--- src/rtl/xxx_apb_timer_pkg.sv ---
// Shared definitions for the APB timer.
// Holds the register byte offsets, the CTRL bit positions, the default ID
// value and the ctrl_t layout. The decoder and the top level both import it.
package xxx_pkg;

    localparam int          ADDR_W_DEF   = 12;
    localparam int          DATA_W       = 32;
    localparam logic [31:0] ID_VALUE_DEF = 32'h5858_0100;

    // Byte offsets. Only bits [4:2] select a register.
    localparam logic [4:0] CTRL_OFS   = 5'h00;
    localparam logic [4:0] LOAD_OFS   = 5'h04;
    localparam logic [4:0] COUNT_OFS  = 5'h08;
    localparam logic [4:0] STATUS_OFS = 5'h0C;
    localparam logic [4:0] ID_OFS     = 5'h10;

    localparam int CTRL_EN_BIT     = 0;
    localparam int CTRL_IRQ_EN_BIT = 1;
    localparam int CTRL_AR_BIT     = 2;
    localparam int STATUS_PEND_BIT = 0;

    // The member order puts en at bit 0, irq_en at bit 1 and auto_reload at bit 2.
    typedef struct packed {
        logic auto_reload;
        logic irq_en;
        logic en;
    } ctrl_t;

endpackage

--- src/rtl/xxx_apb_timer_if.sv ---
// APB3 bus bundle for the timer.
// The master modport drives psel, penable, pwrite, paddr and pwdata.
// The slave modport drives prdata, pready and pslverr.
interface xxx_apb_timer_if #(
    parameter int ADDR_W = xxx_pkg::ADDR_W_DEF,
    parameter int DATA_W = xxx_pkg::DATA_W
);
    logic              psel;
    logic              penable;
    logic              pwrite;
    logic [ADDR_W-1:0] paddr;
    logic [DATA_W-1:0] pwdata;
    logic [DATA_W-1:0] prdata;
    logic              pready;
    logic              pslverr;

    modport master (
        output psel, penable, pwrite, paddr, pwdata,
        input  prdata, pready, pslverr
    );

    modport slave (
        input  psel, penable, pwrite, paddr, pwdata,
        output prdata, pready, pslverr
    );
endinterface

--- src/rtl/xxx_apb_timer_apb_if.sv ---
// Purely combinational APB decode for the timer.
// Ports:
//   bus         : APB slave. This block drives prdata, pready and pslverr.
//   i_ctrl, i_load, i_count, i_pend : current register values for the read mux.
//   o_wr_ctrl, o_wr_load, o_wr_status : write strobes, one per writable register.
//     A strobe is high during an access phase that will commit on the next pclk edge.
module xxx_apb_if
    import xxx_pkg::*;
#(
    parameter int          ADDR_W   = ADDR_W_DEF,
    parameter logic [31:0] ID_VALUE = ID_VALUE_DEF
) (
    xxx_apb_timer_if.slave    bus,
    input  ctrl_t             i_ctrl,
    input  logic [DATA_W-1:0] i_load,
    input  logic [DATA_W-1:0] i_count,
    input  logic              i_pend,
    output logic              o_wr_ctrl,
    output logic              o_wr_load,
    output logic              o_wr_status
);
    logic              w_access;
    logic              w_hi_zero;
    logic              w_mapped;
    logic              w_wr;
    logic [2:0]        w_idx;
    logic [DATA_W-1:0] w_rdata;

    assign w_access  = bus.psel & bus.penable;
    assign w_hi_zero = (bus.paddr[ADDR_W-1:5] == '0);
    assign w_idx     = bus.paddr[4:2];

    // NOTE: every output of this always_comb is given a default first, so no path can leave a latch behind.
    always_comb begin
        w_rdata  = '0;
        w_mapped = w_hi_zero;
        case (w_idx)
            CTRL_OFS[4:2]:   w_rdata = {{(DATA_W-3){1'b0}}, i_ctrl};
            LOAD_OFS[4:2]:   w_rdata = i_load;
            COUNT_OFS[4:2]:  w_rdata = i_count;
            STATUS_OFS[4:2]: w_rdata = {{(DATA_W-1){1'b0}}, i_pend};
            ID_OFS[4:2]:     w_rdata = ID_VALUE;
            default:         w_mapped = 1'b0;
        endcase
    end

    // An unmapped access produces no strobe, so it cannot change any state.
    assign w_wr        = w_access & bus.pwrite & w_mapped;
    assign o_wr_ctrl   = w_wr & (w_idx == CTRL_OFS[4:2]);
    assign o_wr_load   = w_wr & (w_idx == LOAD_OFS[4:2]);
    assign o_wr_status = w_wr & (w_idx == STATUS_OFS[4:2]);

    assign bus.prdata  = (w_access && w_mapped) ? w_rdata : '0;
    assign bus.pslverr = w_access & ~w_mapped;
    assign bus.pready  = 1'b1;

endmodule

--- src/rtl/xxx_apb_timer.sv ---
// APB3 slave with a 32-bit down-counting timer, reload, interrupt and ID register.
// Ports:
//   pclk    : APB clock. This is the only clock.
//   presetn : synchronous active-low reset.
//   bus     : APB3 slave interface. The interface runs with zero wait states.
//   irq     : registered level interrupt equal to STATUS.pend & CTRL.irq_en.
module xxx_apb_timer
    import xxx_pkg::*;
#(
    parameter int          ADDR_W   = ADDR_W_DEF,
    parameter logic [31:0] ID_VALUE = ID_VALUE_DEF
) (
    input  logic           pclk,
    input  logic           presetn,
    xxx_apb_timer_if.slave bus,
    output logic           irq
);
    ctrl_t             r_ctrl;
    logic [DATA_W-1:0] r_load;
    logic [DATA_W-1:0] r_count;
    logic              r_pend;
    logic              r_irq;

    logic              w_wr_ctrl;
    logic              w_wr_load;
    logic              w_wr_status;
    logic              w_expire;
    logic              w_reload;
    logic              w_pend_clr;
    logic [DATA_W-1:0] w_count_nxt;

    xxx_apb_if #(
        .ADDR_W   (ADDR_W),
        .ID_VALUE (ID_VALUE)
    ) u_apb_if (
        .bus         (bus),
        .i_ctrl      (r_ctrl),
        .i_load      (r_load),
        .i_count     (r_count),
        .i_pend      (r_pend),
        .o_wr_ctrl   (w_wr_ctrl),
        .o_wr_load   (w_wr_load),
        .o_wr_status (w_wr_status)
    );

    // An expiry is the 1->0 step. A LOAD write on the same edge replaces that step, so it is not an expiry.
    assign w_expire   = r_ctrl.en && (r_count == 'd1) && !w_wr_load;
    // A reload happens on the edge after the counter reaches 0. With LOAD=0 the counter keeps reloading 0, and no expiry follows.
    assign w_reload   = r_ctrl.en && r_ctrl.auto_reload && (r_count == '0);
    assign w_pend_clr = w_wr_status && bus.pwdata[STATUS_PEND_BIT];

    always_comb begin
        w_count_nxt = r_count;
        if (w_wr_load) begin
            w_count_nxt = bus.pwdata;
        end else if (w_reload) begin
            w_count_nxt = r_load;
        end else if (r_ctrl.en && (r_count != '0)) begin
            w_count_nxt = r_count - 1'b1;
        end
    end

    // NOTE: state uses non-blocking assignments only, so every register samples pre-edge values; reset is tested inside the clocked block.
    always_ff @(posedge pclk) begin
        if (!presetn) begin
            r_ctrl  <= '0;
            r_load  <= '0;
            r_count <= '0;
            r_pend  <= 1'b0;
            r_irq   <= 1'b0;
        end else begin
            if (w_wr_ctrl) r_ctrl <= ctrl_t'(bus.pwdata[2:0]);
            if (w_wr_load) r_load <= bus.pwdata;
            r_count <= w_count_nxt;
            // If a hardware set and a software clear land on the same edge, the set wins.
            r_pend  <= w_expire | (r_pend & ~w_pend_clr);
            r_irq   <= r_pend & r_ctrl.irq_en;
        end
    end

    assign irq = r_irq;

endmodule

--- src/flat_wrapper.sv ---
// flat-port wrapper written by rule: the top's interface ports become plain ports
module xxx_apb_timer_flat import xxx_pkg::*;
#(
    parameter int          ADDR_W   = ADDR_W_DEF,
    parameter logic [31:0] ID_VALUE = ID_VALUE_DEF
)
  (pclk, presetn, irq, bus_psel, bus_penable, bus_pwrite, bus_paddr, bus_pwdata, bus_prdata, bus_pready, bus_pslverr);
  xxx_apb_timer_if #(.ADDR_W(ADDR_W), .DATA_W(32)) bus_i ();
  input  logic pclk;
  input  logic presetn;
  output logic irq;
  input wire logic [$bits(bus_i.psel)-1:0] bus_psel;
  input wire logic [$bits(bus_i.penable)-1:0] bus_penable;
  input wire logic [$bits(bus_i.pwrite)-1:0] bus_pwrite;
  input wire logic [$bits(bus_i.paddr)-1:0] bus_paddr;
  input wire logic [$bits(bus_i.pwdata)-1:0] bus_pwdata;
  output wire logic [$bits(bus_i.prdata)-1:0] bus_prdata;
  output wire logic [$bits(bus_i.pready)-1:0] bus_pready;
  output wire logic [$bits(bus_i.pslverr)-1:0] bus_pslverr;
  assign bus_i.psel = bus_psel;
  assign bus_i.penable = bus_penable;
  assign bus_i.pwrite = bus_pwrite;
  assign bus_i.paddr = bus_paddr;
  assign bus_i.pwdata = bus_pwdata;
  assign bus_prdata = bus_i.prdata;
  assign bus_pready = bus_i.pready;
  assign bus_pslverr = bus_i.pslverr;
  xxx_apb_timer #(.ADDR_W(ADDR_W), .ID_VALUE(ID_VALUE)) u_core (.pclk(pclk), .presetn(presetn), .bus(bus_i), .irq(irq));
endmodule
--- config.mk ---
export PLATFORM = asap7
export DESIGN_NAME = xxx_apb_timer_flat
export DESIGN_NICKNAME = d
export VERILOG_FILES = /design/src/rtl/xxx_apb_timer_pkg.sv /design/src/rtl/xxx_apb_timer_if.sv /design/src/rtl/xxx_apb_timer_apb_if.sv /design/src/rtl/xxx_apb_timer.sv /design/src/flat_wrapper.sv
export SDC_FILE = /design/constraint.sdc
export NUM_CORES = 1
export LEC_CHECK = 0
export ABC_CLOCK_PERIOD_IN_PS = 620
export BUFFER_PORTS_ARGS = -buffer_cell BUFx2_ASAP7_75t_R
export CAP_MARGIN = 40
export CORE_UTILIZATION = 50
export CORNER = TC
export DETAILED_ROUTE_END_ITERATION = 6
export PLACE_DENSITY = 0.81
export SLEW_MARGIN = 15
export SYNTH_ARGS = -nofsm -noshare
export SYNTH_HDL_FRONTEND = slang
export SYNTH_SLANG_ARGS = --single-unit
--- constraint.sdc ---
# times in ps, capacitances in fF
create_clock -name pclk -period 620 [get_ports pclk]
set_input_delay 124 -clock pclk [delete_from_list [all_inputs] [get_ports pclk]]
set_output_delay 124 -clock pclk [all_outputs]
set_load 0.5 [all_outputs]
==> qor.log, run 1 <==
[synth] xor-xnor portion of the synthesized cell area 4.78%
[sta] final hold violation count 0
[critical_path] Max FO, Critical Path 21
[critical_path] startpoint type of the worst setup path input port
[synth] largest family of logic cells by synthesized area compound AO/OA/AOI/OAI gates
[critical_path] reg-to-reg critical path startpoint u_core.r_count[0]$_SDFFE_PN0P_
[synth] share of the yosys chip area belonging to registers 28.6%
[min_path] Tightest Hold Check Type reg2reg
[clock_network] clock sink count 69
[sta] setup-violating endpoint count in the final report 0
[clock_network] cell chosen for the clock root BUFx4_ASAP7_75t_R
[critical_path] Critical Path End Type output port
[power] Max IR drop VDD 0.00148 V
[floorplan] Die X 13.9 um
[synth] post-synthesis simple-gate area fraction 26.1%
[floorplan] number of rows in the core area 43
[critical_path] worst setup path category in2out
[synth] Post-Synthesis Cells 567
[floorplan] I/O pin cnt 84
[clock_network] number of levels in the clock H-tree 3
[clock_network] number of gates given a new drive strength after cts 0
[synth] leading area contributor after synthesis DFFHQNx1_ASAP7_75t_R
[floorplan] effective utilization at floorplan 51.3%
[min_path] hold path endpoint u_core.r_load[7]$_SDFFE_PN0P_
[synth] complex-gate fraction of the synthesized area 31.3%
[sta] actual slew at the worst max-slew pin 225 ps
[sta] total count of max-transition violations in the final report 0
[synth] average size of a mapped cell 0.124 um2
[floorplan] core box area 137 um2
[route] DRT Wirelength 1.62 mm
[synth] top cells by area, synth DFFHQNx1_ASAP7_75t_R 29%, OA211x2_ASAP7_75t_R 9.6%, OA22x2_ASAP7_75t_R 6.4%
[min_path] Hold Crit Depth 1
[route] Antenna Nets Post-Route 0
[sta] fmax 1.96 GHz
[sta] Final Critical Period 510 ps
[clock_network] clock latency reported for the late side of the worst-skew pair 63 ps
[route] DRC violation total after the first TritonRoute iteration 224
[layout] total number of nets in the final design 665
[global_routing] wire length of the first global-routing pass 2.58 mm
[layout] most frequent standard cell in the layout excluding fill and tap cells BUFx2_ASAP7_75t_R
[sta] unrepaired setup endpoints after global routing false
[synth] register bit total from synthesis 69
[floorplan] die outline area 192 um2
[clock_network] cts hold-fix bufs 0
[floorplan] vertical extent of the die 13.9 um
[synth] post-synthesis adder-cell area fraction 0%
[critical_path] setup slack on the worst flop-to-flop path 202 ps
[global_routing] number of global-route vias before repair 5369
[critical_path] Reg2Reg Depth 6
[min_path] Min-Delay Startpoint u_core.r_load[7]$_SDFFE_PN0P_
[sta] normalized max-slew margin 29.8%
[synth] Yosys warning total 1
[critical_path] required time at the worst-slack endpoint 496 ps
[clock_network] Post-CTS Setup Repair Bufs 0
[route] first-pass iteration count of the detailed router 4
[job] Max Cap Violations 0
[sta] setup clock skew after layout 4.38 ps
[clock_network] CTS tree built
[layout] count of placed standard cells in the final layout, fillers left out 707
[route] post-DR wirelength/cell 2.30 um
[placement] Placed Instances 691
[synth] Mapped Area 70.5 um2
[layout] antenna diode instance count 0
[synth] Unique masters post-synth 38
[clock_network] worst-case clock buffer depth 2
[synth] Main synth FF type DFFHQNx1_ASAP7_75t_R
[placement] routability congestion estimate 0.557
[synth] Synthesized Nets 616
[clock_network] number of buffers inserted during clock tree synthesis 9
[layout] ratio of cells with drive above 1 in the final layout 47.5%
[sta] share of the cycle needed by the critical path after routing 82.2%
[clock_network] CTS clk-pin slew, worst paths 23 ps
[global_routing] overall overflow remaining after global route 0
[route] total DRC errors in the routed layout 0
[route] detailed-route via count 5677
[power] power per unit of standard cell area 3320 mW/mm2
[critical_path] FF-to-FF End u_core.r_count[10]$_SDFFE_PN0P_
[critical_path] Worst Path Arrival 386 ps
[placement] input/output buffers 80
[route] vias per cell 8.03
[layout] area growth from synthesis to final layout 9.64%
[synth] top-area cell type share of the netlist area 28.6%
[run_status] outcome finished, final reports clean
[sta] final sum of negative setup slack 0 ps
[global_routing] pin count of the biggest net entering global routing 68
[placement] post-detail-place hpwl 1.12 mm
[global_routing] all-layer global routing usage 10.2%
[synth] Synth async-reset ratio 0%
[layout] most used cells in the layout excluding fill and tap cells 82 x BUFx2_ASAP7_75t_R, 69 x DFFHQNx1_ASAP7_75t_R, 58 x OA211x2_ASAP7_75t_R
[power] static leakage 84.1 nW
[stage by stage]
| step | setup slack [ps] | area [um2] | hold slack, ps | total power [mW] | util, % |
|---|---|---|---|---|---|
| floorplan | 197 | 70.5 | 54.4 | 0.145 | - |
| finish | 110 | 77.3 | 57.2 | 0.257 | 56.3 |
| global placement | 116 | 75.2 | 56.2 | 0.152 | 54.7 |
| CTS | 115 | 77.3 | 56.9 | 0.257 | 56.3 |
| global route | 101 | 77.3 | 58.1 | 0.261 | 56.3 |
| detailed placement | 116 | 75.2 | 57.1 | 0.152 | 54.7 |
[final cells by class]
| type | count | area [um2] |
|---|---|---|
| inverter | 53 | 2.32 |
| timing repair buffer | 85 | 6.33 |
| multi-input combinational | 397 | 43.8 |
| tie | 1 | 0.0437 |
| tap | 86 | 2.51 |
| sequential | 69 | 20.1 |
| fill | 731 | 60.0 |
| clock inverter | 1 | 0.0729 |
| clock buffer | 15 | 2.03 |
[registers in the layout, summed over array words and instances (netlist names)]
name / flops
u_core.irq: 1
u_core.r_count: 32
u_core.r_pend: 1
u_core.r_ctrl: 3
u_core.r_load: 32
[cells by family (layout without fill, tap and decap cells)]
family	Yosys count	after routing
other cells	1	1
buf+inv	100	154
compound gates	183	183
xor+xnor	21	21
flops	69	69
simple gates	193	193
[cells in the mapped netlist (all sizes together) (5+ instances only)]
cell type	count
NAND2	31
OR2	23
AOI21	11
AO22	13
AND3	24
NOR2	38
OAI21	5
DFFHQN	69
AND5	8
OR3	10
OA22	31
AO21	19
AND4	27
AO221	5
XNOR2	20
AND2	21
BUF	47
INV	53
OA211	58
OA21	32
[how the worst max path moves through the flow]
stage,startpoint,to,slack [ps],cells after the start
4_1_cts,bus_paddr[2],bus_prdata[31],115,7
6_report,bus_paddr[2],bus_prdata[8],110,7
3_5_place_dp,bus_paddr[2],bus_prdata[31],116,7
5_1_grt,bus_paddr[2],bus_prdata[12],101,7
3_3_place_gp,bus_paddr[2],bus_prdata[31],116,7
2_1_floorplan,bus_paddr[11],bus_prdata[0],197,6
[layer usage]
metal / vias to the layer above / GRT usage (%) / share of wire, % / routed length, um
M1: 2142 / - / - / -
M2: 3019 / 24.0 / 37 / 597
M3: 461 / 20.3 / 48 / 772
M4: 55 / 2.42 / 12 / 199
M5: 0 / 2.98 / 3.4 / 55
M6: 0 / 0 / 0 / 0
M7: - / 0 / 0 / 0
[where the power goes]
part | internal, mW | switching (mW) | leakage [nW]
Clock | 0.0622 | 0.0478 | 2.75
Sequential | 0.131 | 0.0000205 | 15.1
Combinational | 0.00665 | 0.00905 | 66.3
[critical path, stage by stage]
cell and delay, ps:
BUFx2_ASAP7_75t_R 40, INVx1_ASAP7_75t_R 24, OR3x1_ASAP7_75t_R 65, BUFx3_ASAP7_75t_R 57, OA22x2_ASAP7_75t_R 38, NOR2x1_ASAP7_75t_R 11, BUFx2_ASAP7_75t_R 21
Note: power is estimated with default switching activity, not from simulation.
==> inputs of run 2 (changes only) <==
ABC_CLOCK_PERIOD_IN_PS = 430   (was 620)
PLACE_DENSITY = 0.84   (was 0.81)
clock period = 430 ps   (was 620 ps; I/O delays follow)
==> qor.log, run 2 (synthesis results as in run 1) <==
[critical_path] CP cell instances AND4x1 > AND4x2 > AND3x4 > OA21x2 > BUFx3 > AO21x1 > AO32x1 [was BUFx2 > INVx1 > OR3x1 > BUFx3 > OA22x2 > NOR2x1 > BUFx2]
[power] Max IR drop VDD 0.00203 V [was 0.00148 V]
[sta] final hold violation count 0 [unchanged]
[layout] most frequent standard cell in the layout excluding fill and tap cells BUFx2_ASAP7_75t_R [unchanged]
[layout] total number of nets in the final design 683 [was 665]
[critical_path] Max FO, Critical Path 15 [was 21]
[job] Max Cap Violations 0 [unchanged]
[clock_network] Post-CTS Setup Repair Bufs 0 [unchanged]
[global_routing] wire length of the first global-routing pass 2.63 mm [was 2.58 mm]
[power] static leakage 87.4 nW [was 84.1 nW]
[min_path] Tightest Hold Check Type in2reg [was reg2reg]
[clock_network] number of levels in the clock H-tree 3 [unchanged]
[floorplan] die outline area 192 um2 [unchanged]
[clock_network] cell chosen for the clock root BUFx4_ASAP7_75t_R [unchanged]
[layout] area growth from synthesis to final layout 11.8% [was 9.64%]
[layout] largest registers u_core.r_count (32), u_core.r_load (32), u_core.r_ctrl (3) [unchanged]
[clock_network] CTS clk-pin slew, worst paths 23 ps [about the same]
[placement] post-detail-place hpwl 1.20 mm [was 1.12 mm]
[power] power per unit of standard cell area 4700 mW/mm2 [was 3320 mW/mm2]
[sta] smallest hold slack 45.2 ps [was 57.2 ps]
[critical_path] path length in cells of the critical path 7 [unchanged]
[route] vias per cell 8.02 [was 8.03]
[route] detailed-route via count 5811 [was 5677]
[floorplan] Die X 13.9 um [unchanged]
[route] first-pass iteration count of the detailed router 4 [unchanged]
[sta] setup-violating endpoint count in the final report 0 [unchanged]
[critical_path] slowest stage cell on the critical path DFFHQNx1_ASAP7_75t_R [was OR3x1_ASAP7_75t_R]
[floorplan] number of rows in the core area 43 [unchanged]
[floorplan] core box area 137 um2 [unchanged]
[sta] final sum of negative setup slack 0 ps [unchanged]
[sta] setup clock skew after layout 4.59 ps [was 4.38 ps]
[sta] normalized max-slew margin 50.8% [was 29.8%]
[clock_network] CTS tree built [unchanged]
[sta] fmax 2.50 GHz
[route] total DRC errors in the routed layout 0 [unchanged]
[clock_network] clock sink count 69 [unchanged]
[route] post-DR wirelength/cell 2.31 um [was 2.30 um]
[placement] total placed instance area 76.7 um2 [was 75.2 um2]
[route] DRT Wirelength 1.68 mm [was 1.62 mm]
[clock_network] number of gates given a new drive strength after cts 0 [unchanged]
[sta] Final Critical Period 400 ps
[critical_path] Worst Path Arrival 451 ps [was 386 ps]
[critical_path] timing startpoint of the critical path u_core.r_count[0]$_SDFFE_PN0P_ [was bus_paddr[2]]
[global_routing] all-layer global routing usage 10.5% [was 10.2%]
[sta] unrepaired setup endpoints after global routing false [unchanged]
[global_routing] number of global-route vias before repair 5483 [was 5369]
[critical_path] delay of the slowest cell on the worst path 75 ps [was 65 ps]
[critical_path] Reg2Reg Depth 7 [was 6]
[critical_path] worst setup path category reg2reg [was in2out]
[route] Antenna Nets Post-Route 0 [unchanged]
[clock_network] cts hold-fix bufs 0 [unchanged]
[global_routing] overall overflow remaining after global route 0 [unchanged]
[sta] share of the cycle needed by the critical path after routing 93.1%
[layout] ratio of cells with drive above 1 in the final layout 49.0% [was 47.5%]
[global_routing] pin count of the biggest net entering global routing 63 [was 68]
[layout] most used cells in the layout excluding fill and tap cells 81 x BUFx2_ASAP7_75t_R, 69 x DFFHQNx1_ASAP7_75t_R, 58 x OA211x2_ASAP7_75t_R [was 82 x BUFx2_ASAP7_75t_R, 69 x DFFHQNx1_ASAP7_75t_R, 58 x OA211x2_ASAP7_75t_R]
[critical_path] required time at the worst-slack endpoint 481 ps [was 496 ps]
[floorplan] vertical extent of the die 13.9 um [unchanged]
[clock_network] clock latency reported for the late side of the worst-skew pair 65 ps [was 63 ps]
[critical_path] Buffers & Inverters on Critical Path 1 [was 4]
[critical_path] startpoint type of the worst setup path flop [was input port]
[sta] total count of max-transition violations in the final report 0 [unchanged]
[critical_path] reg-to-reg critical path startpoint u_core.r_count[0]$_SDFFE_PN0P_ [unchanged]
[sta] actual slew at the worst max-slew pin 157 ps [was 225 ps]
[critical_path] setup slack on the worst flop-to-flop path 30 ps [was 202 ps]
[clock_network] worst-case clock buffer depth 2 [unchanged]
[route] DRC violation total after the first TritonRoute iteration 149 [was 224]
[layout] number of fill cells in the layout 694 [was 731]
[layout] Non-Filler Cell Area, Final 78.8 um2 [was 77.3 um2]
[critical_path] Critical Path End Type flop [was output port]
[critical_path] kind of cell with the highest combined delay on the critical path simple AND/OR/NAND/NOR gates [was buffers and inverters]
[layout] antenna diode instance count 0 [unchanged]
[floorplan] I/O pin cnt 84 [unchanged]
[placement] routability congestion estimate 0.586 [was 0.557]
[clock_network] number of buffers inserted during clock tree synthesis 9 [unchanged]
[placement] input/output buffers 80 [unchanged]
[floorplan] effective utilization at floorplan 51.3% [unchanged]
[critical_path] FF-to-FF End u_core.r_count[30]$_SDFFE_PN0P_ [was u_core.r_count[10]$_SDFFE_PN0P_]
[run_status] outcome finished, final reports clean [unchanged]
[critical_path] end point of the critical path u_core.r_count[30]$_SDFFE_PN0P_ [was bus_prdata[8]]
==> run 2: worst reg2reg max path: cells and delay by family (launching register included) <==
family	cells	stage delay (ps)
buffers and inverters	1	47
AND/OR/NAND/NOR	3	169
flip-flops	1	75
AO/OA/AOI/OAI	3	97
==> run 2: how the worst min path moves through the flow <==
stage | cells past startpoint | from | end | slack (ps)
global route | 2 | bus_pwdata[23] | u_core.r_load[23]$_SDFFE_PN0P_ | 42
detailed placement | 1 | u_core.r_load[7]$_SDFFE_PN0P_ | u_core.r_load[7]$_SDFFE_PN0P_ | 58
CTS | 2 | bus_pwdata[23] | u_core.r_load[23]$_SDFFE_PN0P_ | 45
floorplan | 1 | u_core.r_load[7]$_SDFFE_PN0P_ | u_core.r_load[7]$_SDFFE_PN0P_ | 54
global placement | 1 | u_core.r_load[20]$_SDFFE_PN0P_ | u_core.r_load[20]$_SDFFE_PN0P_ | 56
finish | 2 | bus_pwdata[23] | u_core.r_load[23]$_SDFFE_PN0P_ | 45
==> run 2: cell type report <==
class | count | area (um2) | area share [%]
tie | 1 | 0.0437 | 0.0555
inverter | 53 | 2.32 | 2.94
multi-input combinational | 397 | 43.8 | 55.6
clock buffer | 15 | 1.98 | 2.52
tap | 86 | 2.51 | 3.18
timing repair buffer | 103 | 7.90 | 10.0
clock inverter | 1 | 0.0729 | 0.0925
sequential | 69 | 20.1 | 25.5
==> run 2: report_power, final <==
part           total [mW]  switching (mW)  internal (mW)
Combinational      0.0234          0.0132         0.0102
Clock               0.158          0.0722         0.0861
Sequential          0.189       0.0000256          0.189
==> run 2: metrics by stage <==
step / utilization (%) / setup slack, ps / power, mW / cells
2_1_floorplan: - / 76.6 / 0.209 / 567
3_3_place_gp: 55.9 / 36.6 / 0.220 / 709
3_5_place_dp: 55.9 / 32.3 / 0.220 / 709
4_1_cts: 57.4 / 33.1 / 0.369 / 725
5_1_grt: 57.4 / 21.3 / 0.378 / 725
6_report: 57.4 / 29.7 / 0.370 / 725
==> run 2: metal layers <==
metal / routed length, um / up-vias / GRT usage [%]
M1: - / 2178 / -
M2: 590 / 3063 / 23.9
M3: 810 / 497 / 21.3
M4: 204 / 73 / 2.48
M5: 70 / 0 / 3.66
M6: 0 / 0 / 0
M7: 0 / - / 0
==> inputs of run 3 (changes only) <==
CORE_UTILIZATION = 53   (was 50)
PLACE_DENSITY = 0.87   (was 0.84)
==> qor.log, run 3 (synthesis results as in run 1) <==
[layout] largest registers u_core.r_count (32), u_core.r_load (32), u_core.r_ctrl (3) [unchanged]
[clock_network] worst-case clock buffer depth 2 [unchanged]
[critical_path] delay of the slowest cell on the worst path 75 ps [about the same]
[clock_network] Post-CTS Setup Repair Bufs 0 [unchanged]
[sta] unrepaired setup endpoints after global routing false [unchanged]
[floorplan] core box area 130 um2 [was 137 um2]
[clock_network] number of gates given a new drive strength after cts 0 [unchanged]
[critical_path] Buffers & Inverters on Critical Path 1 [unchanged]
[critical_path] Critical Path End Type flop [unchanged]
[route] first-pass iteration count of the detailed router 5 [was 4]
[power] combinational share of power 6.4% [was 6.3%]
[route] DRC violation total after the first TritonRoute iteration 131 [was 149]
[layout] count of placed standard cells in the final layout, fillers left out 721 [was 725]
[global_routing] wire length of the first global-routing pass 2.58 mm [was 2.63 mm]
[layout] antenna diode instance count 0 [unchanged]
[route] total DRC errors in the routed layout 0 [unchanged]
[sta] crit path setup slack, layout 33.4 ps [was 29.7 ps]
[clock_network] CTS clk-pin slew, worst paths 23 ps [about the same]
[critical_path] CP cell instances AND4x1 > AND4x2 > AND3x4 > OA21x2 > BUFx3 > AO22x1 > OA21x2 [was AND4x1 > AND4x2 > AND3x4 > OA21x2 > BUFx3 > AO21x1 > AO32x1]
[critical_path] worst setup path category reg2reg [unchanged]
[sta] setup clock skew after layout 4.61 ps [was 4.59 ps]
[sta] fmax 2.52 GHz [was 2.50 GHz]
[critical_path] FF-to-FF End u_core.r_count[0]$_SDFFE_PN0P_ [was u_core.r_count[30]$_SDFFE_PN0P_]
[route] DRT Wirelength 1.65 mm [was 1.68 mm]
[min_path] Tightest Hold Check Type in2reg [unchanged]
[sta] normalized max-slew margin 43.6% [was 50.8%]
[power] share of total power in sequential cells 52.1% [was 50.9%]
[power] Internal Power 0.279 mW [was 0.285 mW]
[route] M4 layer wire length in the routed design 235 um [was 204 um]
[clock_network] cell chosen for the clock root BUFx4_ASAP7_75t_R [unchanged]
[critical_path] timing startpoint of the critical path u_core.r_count[4]$_SDFFE_PN0P_ [was u_core.r_count[0]$_SDFFE_PN0P_]
[critical_path] Max FO, Critical Path 22 [was 15]
[global_routing] pin count of the biggest net entering global routing 63 [unchanged]
[power] clock network fraction of total power 41.5% [was 42.7%]
[placement] total placed instance area 76.5 um2 [was 76.7 um2]
[job] Max Cap Violations 0 [unchanged]
[placement] routability congestion estimate 0.579 [was 0.586]
[floorplan] Die X 13.5 um [was 13.9 um]
[route] highest metal layer with signal wires M5 [unchanged]
[critical_path] path length in cells of the critical path 7 [unchanged]
[layout] ratio of cells with drive above 1 in the final layout 48.8% [was 49.0%]
[route] Antenna Nets Post-Route 0 [unchanged]
[sta] total count of max-transition violations in the final report 0 [unchanged]
[route] vias per cell 7.99 [was 8.02]
[clock_network] clock sink count 69 [unchanged]
[power] Sw Ratio 23.0% [about the same]
[placement] Placed Instances 705 [was 709]
[layout] Non-Filler Cell Area, Final 78.5 um2 [was 78.8 um2]
[critical_path] Top cell by count, worst path OA21x2_ASAP7_75t_R
[floorplan] vertical extent of the die 13.5 um [was 13.9 um]
[floorplan] effective utilization at floorplan 54.0% [was 51.3%]
[placement] Setup Slack @ Placement 34.8 ps [was 32.3 ps]
[route] M2 layer wirelength in the final routing 570 um [was 590 um]
[critical_path] Reg2Reg Depth 7 [unchanged]
[power] switching component of the power 0.0833 mW [was 0.0854 mW]
[global_routing] all-layer global routing usage 11.2% [was 10.5%]
[clock_network] number of buffers inserted during clock tree synthesis 9 [unchanged]
[run_status] outcome finished, final reports clean [unchanged]
[layout] most used cells in the layout excluding fill and tap cells 80 x BUFx2_ASAP7_75t_R, 69 x DFFHQNx1_ASAP7_75t_R, 58 x OA211x2_ASAP7_75t_R [was 81 x BUFx2_ASAP7_75t_R, 69 x DFFHQNx1_ASAP7_75t_R, 58 x OA211x2_ASAP7_75t_R]
[critical_path] setup slack on the worst flop-to-flop path 33 ps [was 30 ps]
[global_routing] overall overflow remaining after global route 0 [unchanged]
[critical_path] required time at the worst-slack endpoint 482 ps [was 481 ps]
[placement] post-detail-place hpwl 1.15 mm [was 1.20 mm]
[sta] setup-violating endpoint count in the final report 0 [unchanged]
[critical_path] end point of the critical path u_core.r_count[0]$_SDFFE_PN0P_ [was u_core.r_count[30]$_SDFFE_PN0P_]
[critical_path] reg-to-reg critical path startpoint u_core.r_count[4]$_SDFFE_PN0P_ [was u_core.r_count[0]$_SDFFE_PN0P_]
[power] Max IR drop VDD 0.00171 V [was 0.00203 V]
[critical_path] Worst Path Arrival 449 ps [was 451 ps]
[global_routing] number of global-route vias before repair 5429 [was 5483]
[floorplan] die outline area 183 um2 [was 192 um2]
[clock_network] CTS tree built [unchanged]
[layout] total number of nets in the final design 681 [was 683]
[critical_path] kind of cell with the highest combined delay on the critical path simple AND/OR/NAND/NOR gates [unchanged]
[layout] area growth from synthesis to final layout 11.3% [was 11.8%]
[floorplan] number of rows in the core area 42 [was 43]
[critical_path] slowest stage cell on the critical path DFFHQNx1_ASAP7_75t_R [unchanged]
[placement] input/output buffers 80 [unchanged]
[clock_network] clock latency reported for the late side of the worst-skew pair 65 ps [about the same]
[clock_network] cts hold-fix bufs 0 [unchanged]
[layout] most frequent standard cell in the layout excluding fill and tap cells BUFx2_ASAP7_75t_R [unchanged]
[sta] final sum of negative setup slack 0 ps [unchanged]
[power] static leakage 86.9 nW [was 87.4 nW]
[clock_network] number of levels in the clock H-tree 3 [unchanged]
[sta] Final Critical Period 397 ps [was 400 ps]
[sta] share of the cycle needed by the critical path after routing 92.2% [was 93.1%]
[route] post-DR wirelength/cell 2.28 um [was 2.31 um]
[power] power per unit of standard cell area 4620 mW/mm2 [was 4700 mW/mm2]
[sta] actual slew at the worst max-slew pin 180 ps [was 157 ps]
[critical_path] startpoint type of the worst setup path flop [unchanged]
[floorplan] I/O pin cnt 84 [unchanged]
[route] detailed-route via count 5763 [was 5811]
[route] M3 wire len 788 um [was 810 um]
[sta] final hold violation count 0 [unchanged]
run 3: final cells by class:
class / count / area, um2
tie: 1 / 0.0437
multi-input combinational: 397 / 43.8
timing repair buffer: 101 / 7.73
fill: 674 / 52.0
sequential: 69 / 20.1
clock buffer: 15 / 1.88
tap: 84 / 2.45
clock inverter: 1 / 0.0729
inverter: 53 / 2.32
run 3: worst min path at each step:
stage | from | endpoint | depth (start not counted)
2_1_floorplan | u_core.r_load[7]$_SDFFE_PN0P_ | u_core.r_load[7]$_SDFFE_PN0P_ | 1
3_3_place_gp | u_core.r_load[7]$_SDFFE_PN0P_ | u_core.r_load[7]$_SDFFE_PN0P_ | 1
3_5_place_dp | u_core.r_load[20]$_SDFFE_PN0P_ | u_core.r_load[20]$_SDFFE_PN0P_ | 1
4_1_cts | bus_pwdata[23] | u_core.r_load[23]$_SDFFE_PN0P_ | 2
5_1_grt | bus_pwdata[23] | u_core.r_load[23]$_SDFFE_PN0P_ | 2
6_report | bus_pwdata[23] | u_core.r_load[23]$_SDFFE_PN0P_ | 2
run 3: metrics by stage:
| stage | util (%) | hold WS [ps] | power, mW |
|---|---|---|---|
| final | 60.1 | 43.8 | 0.362 |
| after global routing | 60.1 | 39.6 | 0.370 |
| after CTS | 60.1 | 43.9 | 0.362 |
| after detailed placement | 58.7 | 57.1 | 0.220 |
| after global placement | 58.7 | 56.4 | 0.220 |
| after floorplan | - | 54.4 | 0.209 |
run 3: routing by layer:
metal	global-route usage, %	vias up
M7	0	-
M6	0	0
M5	2.91	0
M4	4.46	65
M3	22.2	495
M2	24.8	3029
M1	-	2174
run 3: worst register-to-register path, delay by kind of cell, from the launching register on:
family | cells | stage delay (ps)
buf+inv | 1 | 45
flops | 1 | 75
simple gates | 3 | 156
compound gates | 3 | 108
run 3: power groups by stage:
stage          Sequential [mW]  Clock, mW  Combinational [mW]
4_1_cts                  0.189      0.150              0.0232
5_1_grt                  0.189      0.157              0.0243
3_5_place_dp             0.197          0              0.0231
2_1_floorplan            0.197          0              0.0125
6_report                 0.189      0.150              0.0232
3_3_place_gp             0.197          0              0.0227
